File: src/rtl/conv_pkg.sv
// rtl/conv_pkg.sv - shared constants, state encodings and config type for the conv sequencer
package conv_pkg;

  localparam int BEAT_BYTES = 8;
  localparam int TAP_BEATS  = 2;
  localparam int N_WX       = 4;
  localparam int N_WY       = 4;
  localparam int ADDR_W     = 9;

  // One-hot-ish encodings so ostate can be decoded directly by software
  localparam logic [7:0] ST_IDLE   = 8'h00;
  localparam logic [7:0] ST_LD_KER = 8'h01;
  localparam logic [7:0] ST_LD_WIN = 8'h02;
  localparam logic [7:0] ST_MAC    = 8'h04;
  localparam logic [7:0] ST_WAIT   = 8'h08;
  localparam logic [7:0] ST_WRITE  = 8'h10;
  localparam logic [7:0] ST_DONE   = 8'h20;

  typedef struct packed {
    logic [1:0] ci;
    logic [1:0] co;
  } cfg_t;

  // Beats needed to load one plane for every input channel
  function automatic logic [3:0] beats_per_load(input logic [1:0] ci);
    logic [3:0] n_ch;
    n_ch = {2'b00, ci} + 4'd1;
    return 4'(n_ch * 4'(TAP_BEATS));
  endfunction

endpackage

File: src/rtl/conv_sched_if.sv
// rtl/conv_sched_if.sv - control, load, MAC and result handshake bundle of the conv sequencer
interface conv_sched_if;
  import conv_pkg::*;

  logic              start_conv;
  logic [1:0]        cfg_ci;
  logic [1:0]        cfg_co;
  logic              in_valid;
  logic              read_w;
  logic              read_I;
  logic              ker_we;
  logic              win_we;
  logic [ADDR_W-1:0] buf_addr;
  logic              mac_start;
  logic              mac_done;
  logic              write_o;
  logic              o_ready;
  logic [1:0]        o_co;
  logic [1:0]        o_wx;
  logic [1:0]        o_wy;
  logic              end_conv;
  logic              busy;
  logic [7:0]        ostate;

  // Sequencer side
  modport master (
    input  start_conv, cfg_ci, cfg_co, in_valid, mac_done, o_ready,
    output read_w, read_I, ker_we, win_we, buf_addr, mac_start,
           write_o, o_co, o_wx, o_wy, end_conv, busy, ostate
  );

  // Datapath / host side
  modport slave (
    output start_conv, cfg_ci, cfg_co, in_valid, mac_done, o_ready,
    input  read_w, read_I, ker_we, win_we, buf_addr, mac_start,
           write_o, o_co, o_wx, o_wy, end_conv, busy, ostate
  );

endinterface

File: src/rtl/conv_pos_cnt.sv
// rtl/conv_pos_cnt.sv - nested window x/y and output channel counter with last flags
module conv_pos_cnt
  import conv_pkg::*;
(
  input  logic       clk,
  input  logic       rst,
  input  logic       clr_i,
  input  logic       adv_i,
  input  logic [1:0] cfg_co_i,
  output logic [1:0] wx_o,
  output logic [1:0] wy_o,
  output logic [1:0] co_o,
  output logic       last_win_o,
  output logic       last_ch_o
);

  logic [1:0] wx_q, wx_d;
  logic [1:0] wy_q, wy_d;
  logic [1:0] co_q, co_d;

  assign last_win_o = (wx_q == 2'(N_WX - 1)) && (wy_q == 2'(N_WY - 1));
  assign last_ch_o  = (co_q == cfg_co_i);

  assign wx_o = wx_q;
  assign wy_o = wy_q;
  assign co_o = co_q;

  // Advance x first, carry into y, and into channel after the final window
  always_comb begin
    wx_d = wx_q;
    wy_d = wy_q;
    co_d = co_q;
    if (clr_i) begin
      wx_d = '0;
      wy_d = '0;
      co_d = '0;
    end else if (adv_i) begin
      if (wx_q == 2'(N_WX - 1)) begin
        wx_d = '0;
        if (wy_q == 2'(N_WY - 1)) begin
          wy_d = '0;
          if (!last_ch_o) co_d = co_q + 2'd1;
        end else begin
          wy_d = wy_q + 2'd1;
        end
      end else begin
        wx_d = wx_q + 2'd1;
      end
    end
  end

  // Counter registers
  always_ff @(posedge clk or posedge rst) begin
    if (rst) begin
      wx_q <= '0;
      wy_q <= '0;
      co_q <= '0;
    end else begin
      wx_q <= wx_d;
      wy_q <= wy_d;
      co_q <= co_d;
    end
  end

endmodule

File: src/rtl/conv_sched.sv
// rtl/conv_sched.sv - kernel/window load, MAC trigger and result hand-off sequencer
module conv_sched
  import conv_pkg::*;
(
  input  logic         clk,
  input  logic         rst,
  conv_sched_if.master bus
);

  logic [7:0] state_q, state_d;
  logic [3:0] beat_q, beat_d;
  cfg_t       cfg_q, cfg_d;

  logic       cnt_clr;
  logic       cnt_adv;
  logic [1:0] wx, wy, co;
  logic       last_win, last_ch;
  logic [3:0] nb;
  logic       last_beat;

  assign nb        = beats_per_load(cfg_q.ci);
  assign last_beat = (beat_q == nb - 4'd1);

  conv_pos_cnt u_pos (
    .clk        (clk),
    .rst        (rst),
    .clr_i      (cnt_clr),
    .adv_i      (cnt_adv),
    .cfg_co_i   (cfg_q.co),
    .wx_o       (wx),
    .wy_o       (wy),
    .co_o       (co),
    .last_win_o (last_win),
    .last_ch_o  (last_ch)
  );

  // Next-state, beat counter and config capture
  always_comb begin
    state_d = state_q;
    beat_d  = beat_q;
    cfg_d   = cfg_q;
    cnt_clr = 1'b0;
    cnt_adv = 1'b0;
    case (state_q)
      ST_IDLE: begin
        if (bus.start_conv) begin
          cfg_d.ci = bus.cfg_ci;
          cfg_d.co = bus.cfg_co;
          beat_d   = '0;
          cnt_clr  = 1'b1;
          state_d  = ST_LD_KER;
        end
      end
      ST_LD_KER: begin
        if (bus.in_valid) begin
          if (last_beat) begin
            beat_d  = '0;
            state_d = ST_LD_WIN;
          end else begin
            beat_d = beat_q + 4'd1;
          end
        end
      end
      ST_LD_WIN: begin
        if (bus.in_valid) begin
          if (last_beat) begin
            beat_d  = '0;
            state_d = ST_MAC;
          end else begin
            beat_d = beat_q + 4'd1;
          end
        end
      end
      ST_MAC: state_d = ST_WAIT;
      ST_WAIT: begin
        if (bus.mac_done) state_d = ST_WRITE;
      end
      ST_WRITE: begin
        if (bus.o_ready) begin
          cnt_adv = 1'b1;
          if (!last_win)     state_d = ST_LD_WIN;
          else if (!last_ch) state_d = ST_LD_KER;
          else               state_d = ST_DONE;
        end
      end
      ST_DONE: state_d = ST_IDLE;
      default: state_d = ST_IDLE;
    endcase
  end

  // State, beat and captured config registers
  always_ff @(posedge clk or posedge rst) begin
    if (rst) begin
      state_q <= ST_IDLE;
      beat_q  <= '0;
      cfg_q   <= '0;
    end else begin
      state_q <= state_d;
      beat_q  <= beat_d;
      cfg_q   <= cfg_d;
    end
  end

  // Strobes decode registered state only; the buffer write enables also qualify on in_valid
  assign bus.read_w    = (state_q == ST_LD_KER);
  assign bus.read_I    = (state_q == ST_LD_WIN);
  assign bus.ker_we    = (state_q == ST_LD_KER) && bus.in_valid;
  assign bus.win_we    = (state_q == ST_LD_WIN) && bus.in_valid;
  assign bus.buf_addr  = ADDR_W'(beat_q) * ADDR_W'(BEAT_BYTES);
  assign bus.mac_start = (state_q == ST_MAC);
  assign bus.write_o   = (state_q == ST_WRITE);
  assign bus.o_co      = co;
  assign bus.o_wx      = wx;
  assign bus.o_wy      = wy;
  assign bus.end_conv  = (state_q == ST_DONE);
  assign bus.busy      = (state_q != ST_IDLE);
  assign bus.ostate    = state_q;

endmodule

File: src/flat_wrapper.sv
// flat-port wrapper written by rule: the top's interface ports become plain ports
module conv_sched_flat import conv_pkg::*;
  (clk, rst, bus_start_conv, bus_cfg_ci, bus_cfg_co, bus_in_valid, bus_mac_done, bus_o_ready, bus_read_w, bus_read_I, bus_ker_we, bus_win_we, bus_buf_addr, bus_mac_start, bus_write_o, bus_o_co, bus_o_wx, bus_o_wy, bus_end_conv, bus_busy, bus_ostate);
  conv_sched_if bus_i ();
  input  logic clk;
  input  logic rst;
  input wire logic [$bits(bus_i.start_conv)-1:0] bus_start_conv;
  input wire logic [$bits(bus_i.cfg_ci)-1:0] bus_cfg_ci;
  input wire logic [$bits(bus_i.cfg_co)-1:0] bus_cfg_co;
  input wire logic [$bits(bus_i.in_valid)-1:0] bus_in_valid;
  input wire logic [$bits(bus_i.mac_done)-1:0] bus_mac_done;
  input wire logic [$bits(bus_i.o_ready)-1:0] bus_o_ready;
  output wire logic [$bits(bus_i.read_w)-1:0] bus_read_w;
  output wire logic [$bits(bus_i.read_I)-1:0] bus_read_I;
  output wire logic [$bits(bus_i.ker_we)-1:0] bus_ker_we;
  output wire logic [$bits(bus_i.win_we)-1:0] bus_win_we;
  output wire logic [$bits(bus_i.buf_addr)-1:0] bus_buf_addr;
  output wire logic [$bits(bus_i.mac_start)-1:0] bus_mac_start;
  output wire logic [$bits(bus_i.write_o)-1:0] bus_write_o;
  output wire logic [$bits(bus_i.o_co)-1:0] bus_o_co;
  output wire logic [$bits(bus_i.o_wx)-1:0] bus_o_wx;
  output wire logic [$bits(bus_i.o_wy)-1:0] bus_o_wy;
  output wire logic [$bits(bus_i.end_conv)-1:0] bus_end_conv;
  output wire logic [$bits(bus_i.busy)-1:0] bus_busy;
  output wire logic [$bits(bus_i.ostate)-1:0] bus_ostate;
  assign bus_i.start_conv = bus_start_conv;
  assign bus_i.cfg_ci = bus_cfg_ci;
  assign bus_i.cfg_co = bus_cfg_co;
  assign bus_i.in_valid = bus_in_valid;
  assign bus_i.mac_done = bus_mac_done;
  assign bus_i.o_ready = bus_o_ready;
  assign bus_read_w = bus_i.read_w;
  assign bus_read_I = bus_i.read_I;
  assign bus_ker_we = bus_i.ker_we;
  assign bus_win_we = bus_i.win_we;
  assign bus_buf_addr = bus_i.buf_addr;
  assign bus_mac_start = bus_i.mac_start;
  assign bus_write_o = bus_i.write_o;
  assign bus_o_co = bus_i.o_co;
  assign bus_o_wx = bus_i.o_wx;
  assign bus_o_wy = bus_i.o_wy;
  assign bus_end_conv = bus_i.end_conv;
  assign bus_busy = bus_i.busy;
  assign bus_ostate = bus_i.ostate;
  conv_sched u_core (.clk(clk), .rst(rst), .bus(bus_i));
endmodule
File: config.mk
export PLATFORM = asap7
export DESIGN_NAME = conv_sched_flat
export DESIGN_NICKNAME = d
export VERILOG_FILES = /design/src/rtl/conv_pkg.sv /design/src/rtl/conv_sched_if.sv /design/src/rtl/conv_pos_cnt.sv /design/src/rtl/conv_sched.sv /design/src/flat_wrapper.sv
export SDC_FILE = /design/constraint.sdc
export NUM_CORES = 1
export LEC_CHECK = 0
export ABC_CLOCK_PERIOD_IN_PS = 538
export BUFFER_PORTS_ARGS = -buffer_cell BUFx2_ASAP7_75t_R
export CORE_ASPECT_RATIO = 0.9
export CORE_UTILIZATION = 58
export CORNER = TC
export CTS_CLUSTER_SIZE = 24
export DETAILED_ROUTE_END_ITERATION = 10
export PLACE_DENSITY = 0.86
export REMOVE_ABC_BUFFERS = 1
export SYNTH_ARGS = -nofsm -noshare
export SYNTH_HDL_FRONTEND = slang
export SYNTH_SLANG_ARGS = --single-unit
File: constraint.sdc
# times in ps, capacitances in fF
create_clock -name clk -period 538 [get_ports clk]
set_clock_uncertainty 10 [all_clocks]
set_input_delay 161.4 -clock clk [delete_from_list [all_inputs] [get_ports clk]]
set_output_delay 161.4 -clock clk [all_outputs]
set_load 1 [all_outputs]
; ---- Word level (Yosys, flattened, before mapping)
; Cells that the tools add are included.
[op_classes]
n_reduce_logical = 15
n_mux = 30
add_sub_neg = 6
n_eq_ne = 19
[op_table]
columns = op, count
row1 = 2-to-1 mux 8 bit, 8
row2 = case mux 8 bit (6 select lines), 1
row3 = 2-to-1 mux 2 bit, 12
row4 = 2-to-1 mux 4 bit, 3
row5 = "!= test 2 bit, second input constant", 5
row6 = "== test 8 x 1 -> 1 bit, second input constant", 1
row7 = "== test 8 x 2 -> 1 bit, second input constant", 1
row8 = "== test 8 x 3 -> 1 bit, second input constant", 1
row9 = "== test 8 x 4 -> 1 bit, second input constant", 1
row10 = "== test 8 x 5 -> 1 bit, second input constant", 1
row11 = "== test 8 x 6 -> 1 bit, second input constant", 1
row12 = zero test 8 bit, 1
row13 = "!= test 2 x 1 -> 1 bit, second input constant", 4
row14 = case mux 4 bit (2 select lines), 1
row15 = nonzero test 2 bit, 4
row16 = nonzero test 8 bit, 1
row17 = AND reduction 7 bit, 1
row18 = "adder 2 x 1 -> 2 bit, second input constant", 3
row19 = 2-to-1 mux 6 bit, 1
row20 = "adder 4 x 1 -> 4 bit, second input constant", 1
row21 = "== test 2 bit, second input constant", 2
row22 = == test 4 bit, 1
row23 = 2-to-1 mux 1 bit, 4
row24 = AND reduction 2 bit, 2
row25 = 7 further kinds, 9
[word_totals]
elab_cells = 77
output_inout_bits = 31
register_bits = 22

; ---- Longest topological paths before layout
; Gate-level depths: netlist of the first run.
[logic_depth]
depth_word = 6
depth_mapped = 6

; ---- Cells and area by module
; Synthesis of the first run repeated with hierarchy kept, for this count alone.
[unflattened]
cells_unflattened = 159
hier_area_um2 = 20.354
[by_module_without_submodules]
columns = module, cells_per_inst, n_inst, area_each_um2, seq_area_each_um2
row1 = conv_sched, 121, 1, 15.338, 5.307
row2 = conv_pos_cnt, 38, 1, 5.016, 2.274

; ---- Worst setup path after synthesis of the first run
; No wires, ideal clock.
[synth_path]
path_kind = register to output
startpoint = register u_core.state_q[3], in the netlist u_core.bus.ostate[3]
endpoint = output bus_ker_we
arrival_time_ps = 186.2
t_required_ps = 366.6
path_stages_with_launch = 4
path_buffers = 0
path_slack_ps = 180.4
path_cell_list = DFFASRHQNx1 AND4x2 AND3x1 AND2x2
[synth_via]
elab_chain_len = 2
[synth_rtl]
columns = element, line
row1 = "start, declared", conv_sched.sv:10  ; logic [7:0] state_q, state_d;
row2 = "start signal, assigned", conv_sched.sv:98  ; state_q <= state_d;
row3 = == test 8 x 1 -> 1 bit, -
row4 = net bus_read_w, flat_wrapper.sv:13  ; output wire logic [$bits(bus_i.read_w)-1:0] bus_read_w;
row5 = logical AND 1 bit, conv_sched.sv:107  ; assign bus.ker_we = (state_q == ST_LD_KER) && bus.in_valid;
row6 = "end, declared", flat_wrapper.sv:15  ; output wire logic [$bits(bus_i.ker_we)-1:0] bus_ker_we;
; The timed path passes the listed nets, and every way through them passes these cells.

; ---- Worst setup path after layout of the first run
[layout_path]
startpoint = register u_core.state_q[1], in the netlist u_core.bus.ostate[1]
endpoint = output bus_ker_we
[layout_via]
elab_chain_len = 2
[layout_rtl]
columns = element, line
row1 = == test 8 x 1 -> 1 bit, conv_sched.sv:107
row2 = logical AND 1 bit, conv_sched.sv:107
; No other way between the ends.

==> results of run 1 <==
==> layer usage <==
layer	vias to the layer above	GRT usage (%)	wire (um)
M1	608	-	-
M2	860	19.8	141
M3	137	15.8	193
M4	27	2.88	58
M5	0	3.84	23
M6	0	0	0
M7	-	0	0
==> kinds of logic after synthesis <==
family | Yosys count | share of synthesized area, %
buf+inv | 36 | 10.9
compound gates | 32 | 19.7
simple gates | 60 | 29.0
xor+xnor | 5 | 3.82
other cells | 2 | 0.417
flops | 20 | 36.1
==> state kept, by name, summed over array words and instances (netlist names) <==
name and cells:
u_core.bus.ostate 6, u_core.beat_q 4, u_core.cfg_q 4, u_core.u_pos.co_o 2, u_core.u_pos.wx_o 2, u_core.u_pos.wy_o 2
==> metrics by stage <==
step | instances | setup WS (ps) | area, sq um | hold slack, ps | power (mW)
5_1_grt | 243 | 76.7 | 24.7 | 60.3 | 0.254
6_report | 243 | 85.2 | 24.7 | 57.0 | 0.244
3_5_place_dp | 239 | 142 | 24.3 | 59.9 | 0.218
4_1_cts | 243 | 86.6 | 24.7 | 57.7 | 0.244
3_3_place_gp | 239 | 142 | 24.3 | 57.1 | 0.216
2_1_floorplan | 166 | 168 | 20.8 | 54.7 | 0.190
==> power by group through the flow <==
stage / sequential, mW / combinational (mW) / clock [mW]
final: 0.0662 / 0.152 / 0.0261
after global routing: 0.0672 / 0.159 / 0.0279
after CTS: 0.0663 / 0.152 / 0.0261
after detailed placement: 0.0676 / 0.151 / 0
after global placement: 0.0670 / 0.149 / 0
after floorplan: 0.0656 / 0.124 / 0
==> worst min path at each step <==
stage / from / slack [ps] / depth (start not counted) / end
global placement: u_core.beat_q[0] / 57 / 1 / u_core.beat_q[0]
detailed placement: u_core.beat_q[0] / 60 / 1 / u_core.beat_q[0]
CTS: u_core.beat_q[0] / 58 / 1 / u_core.beat_q[0]
global route: u_core.beat_q[0] / 60 / 1 / u_core.beat_q[0]
finish: u_core.beat_q[0] / 57 / 1 / u_core.beat_q[0]
floorplan: u_core.beat_q[0] / 55 / 1 / u_core.beat_q[0]
==> cell usage in the layout (no fill, tap or decap), types with 7 or more instances in the layout <==
cell type / count
INVx1: 21
NAND2x1: 8
OA21x2: 7
TIELOx1: 7
AND3x1: 13
DFFASRHQNx1: 20
BUFx2: 36
TIEHIx1: 20
AND5x1: 7
==> layout make-up <==
| type | count | area [sq um] |
|---|---|---|
| fillers | 176 | 9.10 |
| inverters | 22 | 0.977 |
| multi-input cells | 97 | 11.0 |
| flip-flops and latches | 20 | 7.58 |
| clock buffers | 4 | 0.394 |
| tie cells | 27 | 1.18 |
| repair buffers | 33 | 2.41 |
| well taps | 40 | 1.17 |
==> metrics.yaml, run 1 <==
run_status: "finished, final reports clean"
globalRouteOverflowTotal: 0
worst-slew-pin-transition_ps: 170
slowest_delay_ps: 92
critPathLaunchType: "flip-flop"
detail-route-antenna-nets: 0
power.sequential.fraction_pct: 27.1
grt_start_max_net_pins: 21
share_of_the_cycle_needed_by_the_critical_path_after_routing_pct: 84.2
power.combinational.fraction_pct: 62.2
netlist_instances: 155
drt-initial-drc-count: 38
clock_group_share_of_total_power_pct: 10.7
synthArstFlopShare_pct: 100
warnings_from_yosys: 1
setup_tns_ps: 0
ios: 41
path_buf_inv: 1
grt_util_all_layers_pct: 8.55
endpoint_type_of_the_worst_setup_path: "primary output"
leakage_nw: 17.4
synth.top_cells.by_area: "DFFASRHQNx1 (36%), AND3x1 (5.4%), INVx1 (4.4%), AND5x1 (3.9%), OA21x2 (3.4%)"
routed_via_density: 6.72
netlist_area_before_placement_sq_um: 21.0
clock_path_buffers: 2
cp_cell_sequence: "AND4x2 -> AND3x1 -> AND2x2 -> BUFx2"
layout_min_cycle_time_ps: 453
cts_made_buffers: 3
grt_setup_unrepaired: "false"
portBuffers: 33
final_core_utilization_pct: 73.1
power_switching_share_pct: 43.8
nets: 214
estimated_wirelength_of_the_detail_placed_design_um: 330
grt_pass1_wl_um: 709
worst_skew_pair_latency_ps: 48
cts_htree_levels: 1
yosys_most_used_dff: "DFFASRHQNx1"
synth_sequential_area_ratio_pct: 36.1
pwr_density_cell_nw_per_um2: 9870
gp_congestion: 0.534
insertedDiodeCount: 0
final_layout_size_suffix_gt1_share_pct: 34.0
mean_instance_size_in_the_synthesized_netlist_sq_um: 0.135
fp.dieW_um: 8.34
postRouteWirelength_um: 417
wire_per_inst_um: 1.72
ys_top_cells_by_count: "INVx1 (21), DFFASRHQNx1 (20), AND3x1 (13)"
timing.reg2reg.worst_path_depth: 4
holdCritPathClass: "reg2reg"
clkTransAtPathRegs_ps: 36
max_slew_violation_count: 0
cpLargestDelayFamily: "simple AND/OR/NAND/NOR gates"
clockRootBuffer: "BUFx2"
power.switching_mw: 0.107
hold_viol_final: 0
rr_endpoint: "u_core.beat_q[2]"
placeableCoreArea_sq_um: 33.8
number_of_global_route_vias_before_repair: 1530
synth_largest_area_cell: "DFFASRHQNx1"
timing.reg2reg.setup_slack_ps: 230
via_count: 1632
setup.worst_path.end: "bus_ker_we"
number_of_synthesized_register_bits: 20
postCtsSetupBuffers: 0
cp.required_ps: 367
yosysMostFrequentCell: "INVx1"
post-route-drc-count: 0
fp.dieArea_sq_um: 64.3
cpMaxStageDelayCell: "DFFASRHQNx1"
timing_worst_setup_path_type: "reg2out"
internal_power_mw: 0.137
final-setup-viol-count: 0
fp.dieH_um: 7.71
floorplan.initialDensity_pct: 62.0
worstPathMaxFanout: 8
maxSlewHeadroom_pct: 47.0
critPathArrivalTime_ps: 281
clkSinkCount: 20
cts_resized: 0
cts.hold.buffers_added: 0
timing.fmax_mhz: 2210
critical_path_cell_count: 4
ys_types: 37
drv_cap: 0
syn_to_final_growth_pct: 17.9
irDropWorstVdd_v: 0.00327
drt_pass1_iterations: 3
timing.rr.start: "u_core.bus.ostate[4]"
synth_top_area_share_pct: 36.1
placementRows: 20
setup.worst_path.start: "u_core.bus.ostate[1]"
tritoncts: "done"
Note: power is estimated with default switching activity, not from simulation.
==> inputs of run 2 (changes only) <==
--- a/config.mk
+++ b/config.mk
@@ -5,14 +5,14 @@
 export SDC_FILE = /design/constraint.sdc
 export NUM_CORES = 1
 export LEC_CHECK = 0
-export ABC_CLOCK_PERIOD_IN_PS = 538
+export ABC_CLOCK_PERIOD_IN_PS = 410
 export BUFFER_PORTS_ARGS = -buffer_cell BUFx2_ASAP7_75t_R
 export CORE_ASPECT_RATIO = 0.9
-export CORE_UTILIZATION = 58
+export CORE_UTILIZATION = 49
 export CORNER = TC
 export CTS_CLUSTER_SIZE = 24
 export DETAILED_ROUTE_END_ITERATION = 10
-export PLACE_DENSITY = 0.86
+export PLACE_DENSITY = 0.78
 export REMOVE_ABC_BUFFERS = 1
 export SYNTH_ARGS = -nofsm -noshare
 export SYNTH_HDL_FRONTEND = slang
==> constraint.sdc (replaced) <==
# times in ps, capacitances in fF
create_clock -name clk -period 410 [get_ports clk]
set_clock_uncertainty 10 [all_clocks]
set_input_delay 123 -clock clk [delete_from_list [all_inputs] [get_ports clk]]
set_output_delay 123 -clock clk [all_outputs]
set_load 1 [all_outputs]
==> metrics.yaml, run 2 (synthesis gave the netlist of run 1 again) <==
fp.dieH_um: 8.21  # was 7.71 um
wire_per_inst_um: 1.71  # was 1.72 um
setup.worst_path.start: "u_core.bus.ostate[0]"  # was u_core.bus.ostate[1]
ios: 41  # unchanged
holdCritPathClass: "reg2reg"  # unchanged
routedLengthm2_um: 155  # was 141 um
timing.fmax_mhz: 2520
fp.dieW_um: 8.90  # was 8.34 um
pwr_density_cell_nw_per_um2: 12700  # was 9870 nW/um^2
fp.dieArea_sq_um: 73.0  # was 64.3 sq um
endpoint_type_of_the_worst_setup_path: "primary output"  # unchanged
timing_worst_setup_path_type: "reg2out"  # unchanged
dr_wl_m3_um: 201  # was 193 um
cpMaxStageDelayCell: "DFFASRHQNx1"  # unchanged
tritoncts: "done"  # unchanged
worst-slew-pin-transition_ps: 174  # was 170 ps
syn_to_final_growth_pct: 20.0  # was 17.9%
drt-initial-drc-count: 45  # was 38
number_of_global_route_vias_before_repair: 1519  # was 1530
detail-route-antenna-nets: 0  # unchanged
m4WireLength_um: 54  # was 58 um
hold_viol_final: 0  # unchanged
final-setup-viol-count: 0  # unchanged
final_layout_size_suffix_gt1_share_pct: 35.6  # was 34.0%
via_count: 1678  # was 1632
timing.reg2reg.worst_path_depth: 4  # unchanged
globalRouteOverflowTotal: 0  # unchanged
hold_path.startpoint: "u_core.beat_q[0]"  # unchanged
layout_commonest_cell: "BUFx2"  # unchanged
layout_min_cycle_time_ps: 396
grt_start_max_net_pins: 21  # unchanged
slowest_delay_ps: 89  # was 92 ps
cts_made_buffers: 3  # unchanged
worstPathMaxFanout: 7  # was 8
largest_reg_flops: 6  # unchanged
gp_congestion: 0.535  # was 0.534
irDropWorstVdd_v: 0.00421  # was 0.00327 V
cts_htree_levels: 1  # unchanged
clkTransAtPathRegs_ps: 35  # was 36 ps
critPathArrivalTime_ps: 263  # was 281 ps
report.power.total_mw: 0.320  # was 0.244 mW
postRouteWirelength_um: 432  # was 417 um
routed_via_density: 6.66  # was 6.72
clock_path_buffers: 2  # unchanged
placeableCoreArea_sq_um: 40.7  # was 33.8 sq um
leakage_nw: 18.1  # was 17.4 nW
post-route-drc-count: 0  # unchanged
worst_skew_pair_latency_ps: 48  # about the same
grt_setup_unrepaired: "false"  # unchanged
drv_cap: 0  # unchanged
max_slew_violation_count: 0  # unchanged
insertedDiodeCount: 0  # unchanged
final_cell_mix: "BUFx2 (36), INVx1 (21), DFFASRHQNx1 (20), TIEHIx1 (20), AND3x1 (13)"  # unchanged
cp.required_ps: 277  # was 367 ps
run_status: "finished, final reports clean"  # unchanged
clockRootBuffer: "BUFx2"  # unchanged
placementRows: 22  # was 20
grt_pass1_wl_um: 700  # was 709 um
nets: 219  # was 214
floorplan.initialDensity_pct: 51.5  # was 62.0%
critPathLaunchType: "flip-flop"  # unchanged
hold_depth: 1  # unchanged
drt_pass1_iterations: 2  # was 3
setup_tns_ps: 0  # unchanged
clkSinkCount: 20  # unchanged
cp_cell_sequence: "AND2x4 -> AND5x1 -> AND2x2 -> BUFx2"  # was AND4x2 -> AND3x1 -> AND2x2 -> BUFx2
portBuffers: 33  # unchanged
estimated_wirelength_of_the_detail_placed_design_um: 337  # was 330 um
maxSlewHeadroom_pct: 45.5  # was 47.0%
hold_ws_ps: 56.9  # was 57.0 ps
grt_util_all_layers_pct: 7.39  # was 8.55%
timing.rr.start: "u_core.bus.ostate[5]"  # was u_core.bus.ostate[4]
share_of_the_cycle_needed_by_the_critical_path_after_routing_pct: 96.6
==> run 2: changes by cell type in the layout (fill, tap and decap cells not counted), sizes merged <==
cell  delta
INV      +1
BUF      +4
==> run 2: path summary, 6_finish.rpt <==
| path | to | slack (ps) |
|---|---|---|
| max in group asynchronous | u_core.beat_q[1] | 255 |
| worst max register to register | u_core.beat_q[2] | 113 |
| worst min register to register | u_core.beat_q[0] | 57 |
| worst max-delay path | bus_win_we | 14 |
| min in group asynchronous | u_core.cfg_q[0] | 102 |
| worst min-delay path | u_core.beat_q[0] | 57 |
==> run 2: stage by stage <==
step | util [%] | worst slack, ps | cells | cell area [sq um]
after floorplan | - | 78.2 | 166 | 20.8
after global placement | 60.5 | 73.8 | 245 | 24.6
after detailed placement | 60.5 | 67.3 | 245 | 24.6
after CTS | 61.2 | 7.10 | 249 | 24.9
after global routing | 61.8 | 4.88 | 252 | 25.2
final | 61.8 | 13.9 | 252 | 25.2
==> run 2: critical path, delay by kind of cell, from the launching register on <==
family	cells	cell delay (ps)
buf+inv	1	18
simple gates	3	110
flops	1	89
==> run 2: area by class of cell <==
class | instances | area (sq um)
fill | 220 | 15.6
multi-input combinational | 97 | 11.0
sequential | 20 | 7.58
timing repair buffer | 38 | 2.84
tap | 44 | 1.28
tie | 27 | 1.18
inverter | 22 | 0.977
clock buffer | 3 | 0.219
clock inverter | 1 | 0.0729
==> run 2: report_power, final <==
group / switching (mW) / internal, mW
logic: 0.108 / 0.101
registers: 0.0167 / 0.0666
clock network: 0.0188 / 0.00862
==> run 2: repair_timing <==
item                       in CTS  in global routing
gates resized for setup         0                  0
hold buffers                    0                  0
setup endpoints to repair       0                  1
setup buffers                   0                  3
==> run 2: routing by layer <==
metal,GRT usage [%],up-vias,share of wire (%)
M2,17.0,886,36
M4,3.08,24,13
M1,-,618,-
M3,13.4,150,47
M6,0,0,0
M5,2.97,0,4.6
M7,0,-,0
==> inputs of run 3 (changes only) <==
--- a/config.mk
+++ b/config.mk
@@ -6,7 +6,7 @@
 export NUM_CORES = 1
 export LEC_CHECK = 0
 export ABC_CLOCK_PERIOD_IN_PS = 410
-export BUFFER_PORTS_ARGS = -buffer_cell BUFx2_ASAP7_75t_R
+export BUFFER_PORTS_ARGS = -buffer_cell BUFx3_ASAP7_75t_R
 export CORE_ASPECT_RATIO = 0.9
 export CORE_UTILIZATION = 49
 export CORNER = TC
==> metrics.yaml, run 3 (synthesis gave the netlist of run 1 again) <==
floorplan.initialDensity_pct: 51.5  # unchanged
timing.reg2reg.setup_slack_ps: 111  # was 113 ps
setup_tns_ps: 0  # unchanged
hold_depth: 1  # unchanged
slowest_delay_ps: 89  # about the same
endpoint_type_of_the_worst_setup_path: "primary output"  # unchanged
drv_cap: 0  # unchanged
insertedDiodeCount: 0  # unchanged
critPathLaunchType: "flip-flop"  # unchanged
fp.dieArea_sq_um: 73.0  # unchanged
cts.hold.buffers_added: 0  # unchanged
largest_reg_flops: 6  # unchanged
cp.required_ps: 277  # about the same
power_switching_share_pct: 42.8  # was 44.8%
timing.reg2reg.worst_path_depth: 4  # unchanged
worst_skew_pair_latency_ps: 48  # about the same
max_slew_violation_count: 0  # unchanged
fp.dieH_um: 8.21  # unchanged
leakage_nw: 19.8  # was 18.1 nW
via_count: 1649  # was 1678
share_of_the_cycle_needed_by_the_critical_path_after_routing_pct: 97.3  # was 96.6%
hold_ws_ps: 55.8  # was 56.9 ps
portBuffers: 33  # unchanged
detail-route-antenna-nets: 0  # unchanged
power.combinational.fraction_pct: 64.8  # was 65.4%
grt_start_max_net_pins: 21  # unchanged
clkTransAtPathRegs_ps: 36  # was 35 ps
placeableCoreArea_sq_um: 40.7  # unchanged
grt_util_all_layers_pct: 7.62  # was 7.39%
irDropWorstVdd_v: 0.00407  # was 0.00421 V
power.switching_mw: 0.143  # about the same
path_buf_inv: 1  # unchanged
finish.instance_area_sq_um: 25.8  # was 25.2 sq um
final_layout_size_suffix_gt1_share_pct: 35.6  # unchanged
routed_via_density: 6.54  # was 6.66
clock_path_buffers: 2  # unchanged
internal_power_mw: 0.191  # was 0.176 mW
cpLargestDelayFamily: "simple AND/OR/NAND/NOR gates"  # unchanged
number_of_global_route_vias_before_repair: 1561  # was 1519
postRouteWirelength_um: 429  # was 432 um
m4WireLength_um: 51  # was 54 um
worstPathMaxFanout: 7  # unchanged
cts_made_buffers: 3  # unchanged
clock_group_share_of_total_power_pct: 10.4  # was 8.6%
min_to: "u_core.beat_q[0]"  # unchanged
run_status: "finished, final reports clean"  # unchanged
power.sequential.fraction_pct: 24.8  # was 26.1%
rr_endpoint: "u_core.beat_q[2]"  # unchanged
final_cell_mix: "BUFx3 (38), INVx1 (21), DFFASRHQNx1 (20), TIEHIx1 (20), AND3x1 (13)"  # was BUFx2 (36), INVx1 (21), DFFASRHQNx1 (20), TIEHIx1 (20), AND3x1 (13)
timing.fmax_mhz: 2510  # was 2520 MHz
cpMaxStageDelayCell: "DFFASRHQNx1"  # unchanged
hold_viol_final: 0  # unchanged
pwr_density_cell_nw_per_um2: 13000  # was 12700 nW/um^2
timing_worst_setup_path_type: "reg2out"  # unchanged
dr_wl_m3_um: 201  # unchanged
ios: 41  # unchanged
cp_cell_sequence: "AND2x4 -> AND5x1 -> AND2x2 -> BUFx3"  # was AND2x4 -> AND5x1 -> AND2x2 -> BUFx2
routedLengthm2_um: 157  # was 155 um
drt_pass1_iterations: 3  # was 2
critPathArrivalTime_ps: 266  # was 263 ps
worst-slew-pin-transition_ps: 179  # was 174 ps
fp.dieW_um: 8.90  # unchanged
holdCritPathClass: "reg2reg"  # unchanged
hold_path.startpoint: "u_core.beat_q[0]"  # unchanged
maxSlewHeadroom_pct: 44.0  # was 45.5%
gp_congestion: 0.511  # was 0.535
placedInstanceArea_sq_um: 25.0  # was 24.6 sq um
cts_htree_levels: 1  # unchanged
wire_per_inst_um: 1.70  # was 1.71 um
globalRouteOverflowTotal: 0  # unchanged
highest_routed_metal_layer: "M5"  # unchanged
final-setup-viol-count: 0  # unchanged
final_core_utilization_pct: 63.2  # was 61.8%
clkSinkCount: 20  # unchanged
clockRootBuffer: "BUFx2"  # unchanged
drt-initial-drc-count: 65  # was 45
syn_to_final_growth_pct: 22.8  # was 20.0%
grt_pass1_wl_um: 714  # was 700 um
grt_setup_unrepaired: "false"  # unchanged
nets: 219  # unchanged
post-route-drc-count: 0  # unchanged
estimated_wirelength_of_the_detail_placed_design_um: 326  # was 337 um
tritoncts: "done"  # unchanged
layout_min_cycle_time_ps: 399  # was 396 ps
timing.rr.start: "u_core.bus.ostate[5]"  # unchanged
placementRows: 22  # unchanged
layout_commonest_cell: "BUFx3"  # was BUFx2
==> run 3: metrics by stage <==
step	std cells	setup slack, ps	power [mW]
2_1_floorplan	166	78.2	0.249
3_3_place_gp	244	60.2	0.292
3_5_place_dp	244	55.6	0.294
4_1_cts	250	8.52	0.332
5_1_grt	252	1.55	0.347
6_report	252	11.0	0.334
==> run 3: worst max path at each step <==
stage                               from         end  depth (start not counted)
detailed placement  u_core.bus.ostate[1]  bus_ker_we                          4
CTS                 u_core.bus.ostate[3]  bus_ker_we                          4
finish              u_core.bus.ostate[0]  bus_win_we                          4
global placement    u_core.bus.ostate[1]  bus_ker_we                          4
floorplan           u_core.bus.ostate[1]  bus_ker_we                          3
global route        u_core.bus.ostate[0]  bus_win_we                          4
==> run 3: final cells by class <==
type | count | area, sq um
fillers | 227 | 15.0
tie cells | 27 | 1.18
well taps | 44 | 1.28
multi-input cells | 97 | 11.0
flip-flops and latches | 20 | 7.58
clock buffers | 4 | 0.394
repair buffers | 38 | 3.32
inverters | 22 | 0.977
==> run 3: what timing repair did <==
item                       CTS  global route
setup buffers                2             2
hold endpoints to repair     0             0
setup endpoints to repair    1             1
resized for setup            0             0
==> run 3: worst reg2reg max path, stage by stage (launching register included) <==
cell         delay [ps]
DFFASRHQNx1          91
AND2x4               41
NAND3x1              72
AND3x1               47
AO211x2              24
==> run 3: power by group through the flow <==
stage	clock network, mW	logic [mW]	registers, mW
finish	0.0346	0.216	0.0828
global placement	0	0.204	0.0876
CTS	0.0348	0.214	0.0832
global route	0.0367	0.226	0.0842
floorplan	0	0.163	0.0861
detailed placement	0	0.205	0.0883
==> run 3: layer usage <==
layer	vias up	global-route usage, %
M1	618	-
M2	875	17.1
M3	128	14.6
M4	28	2.96
M5	0	2.79
M6	0	0
M7	-	0
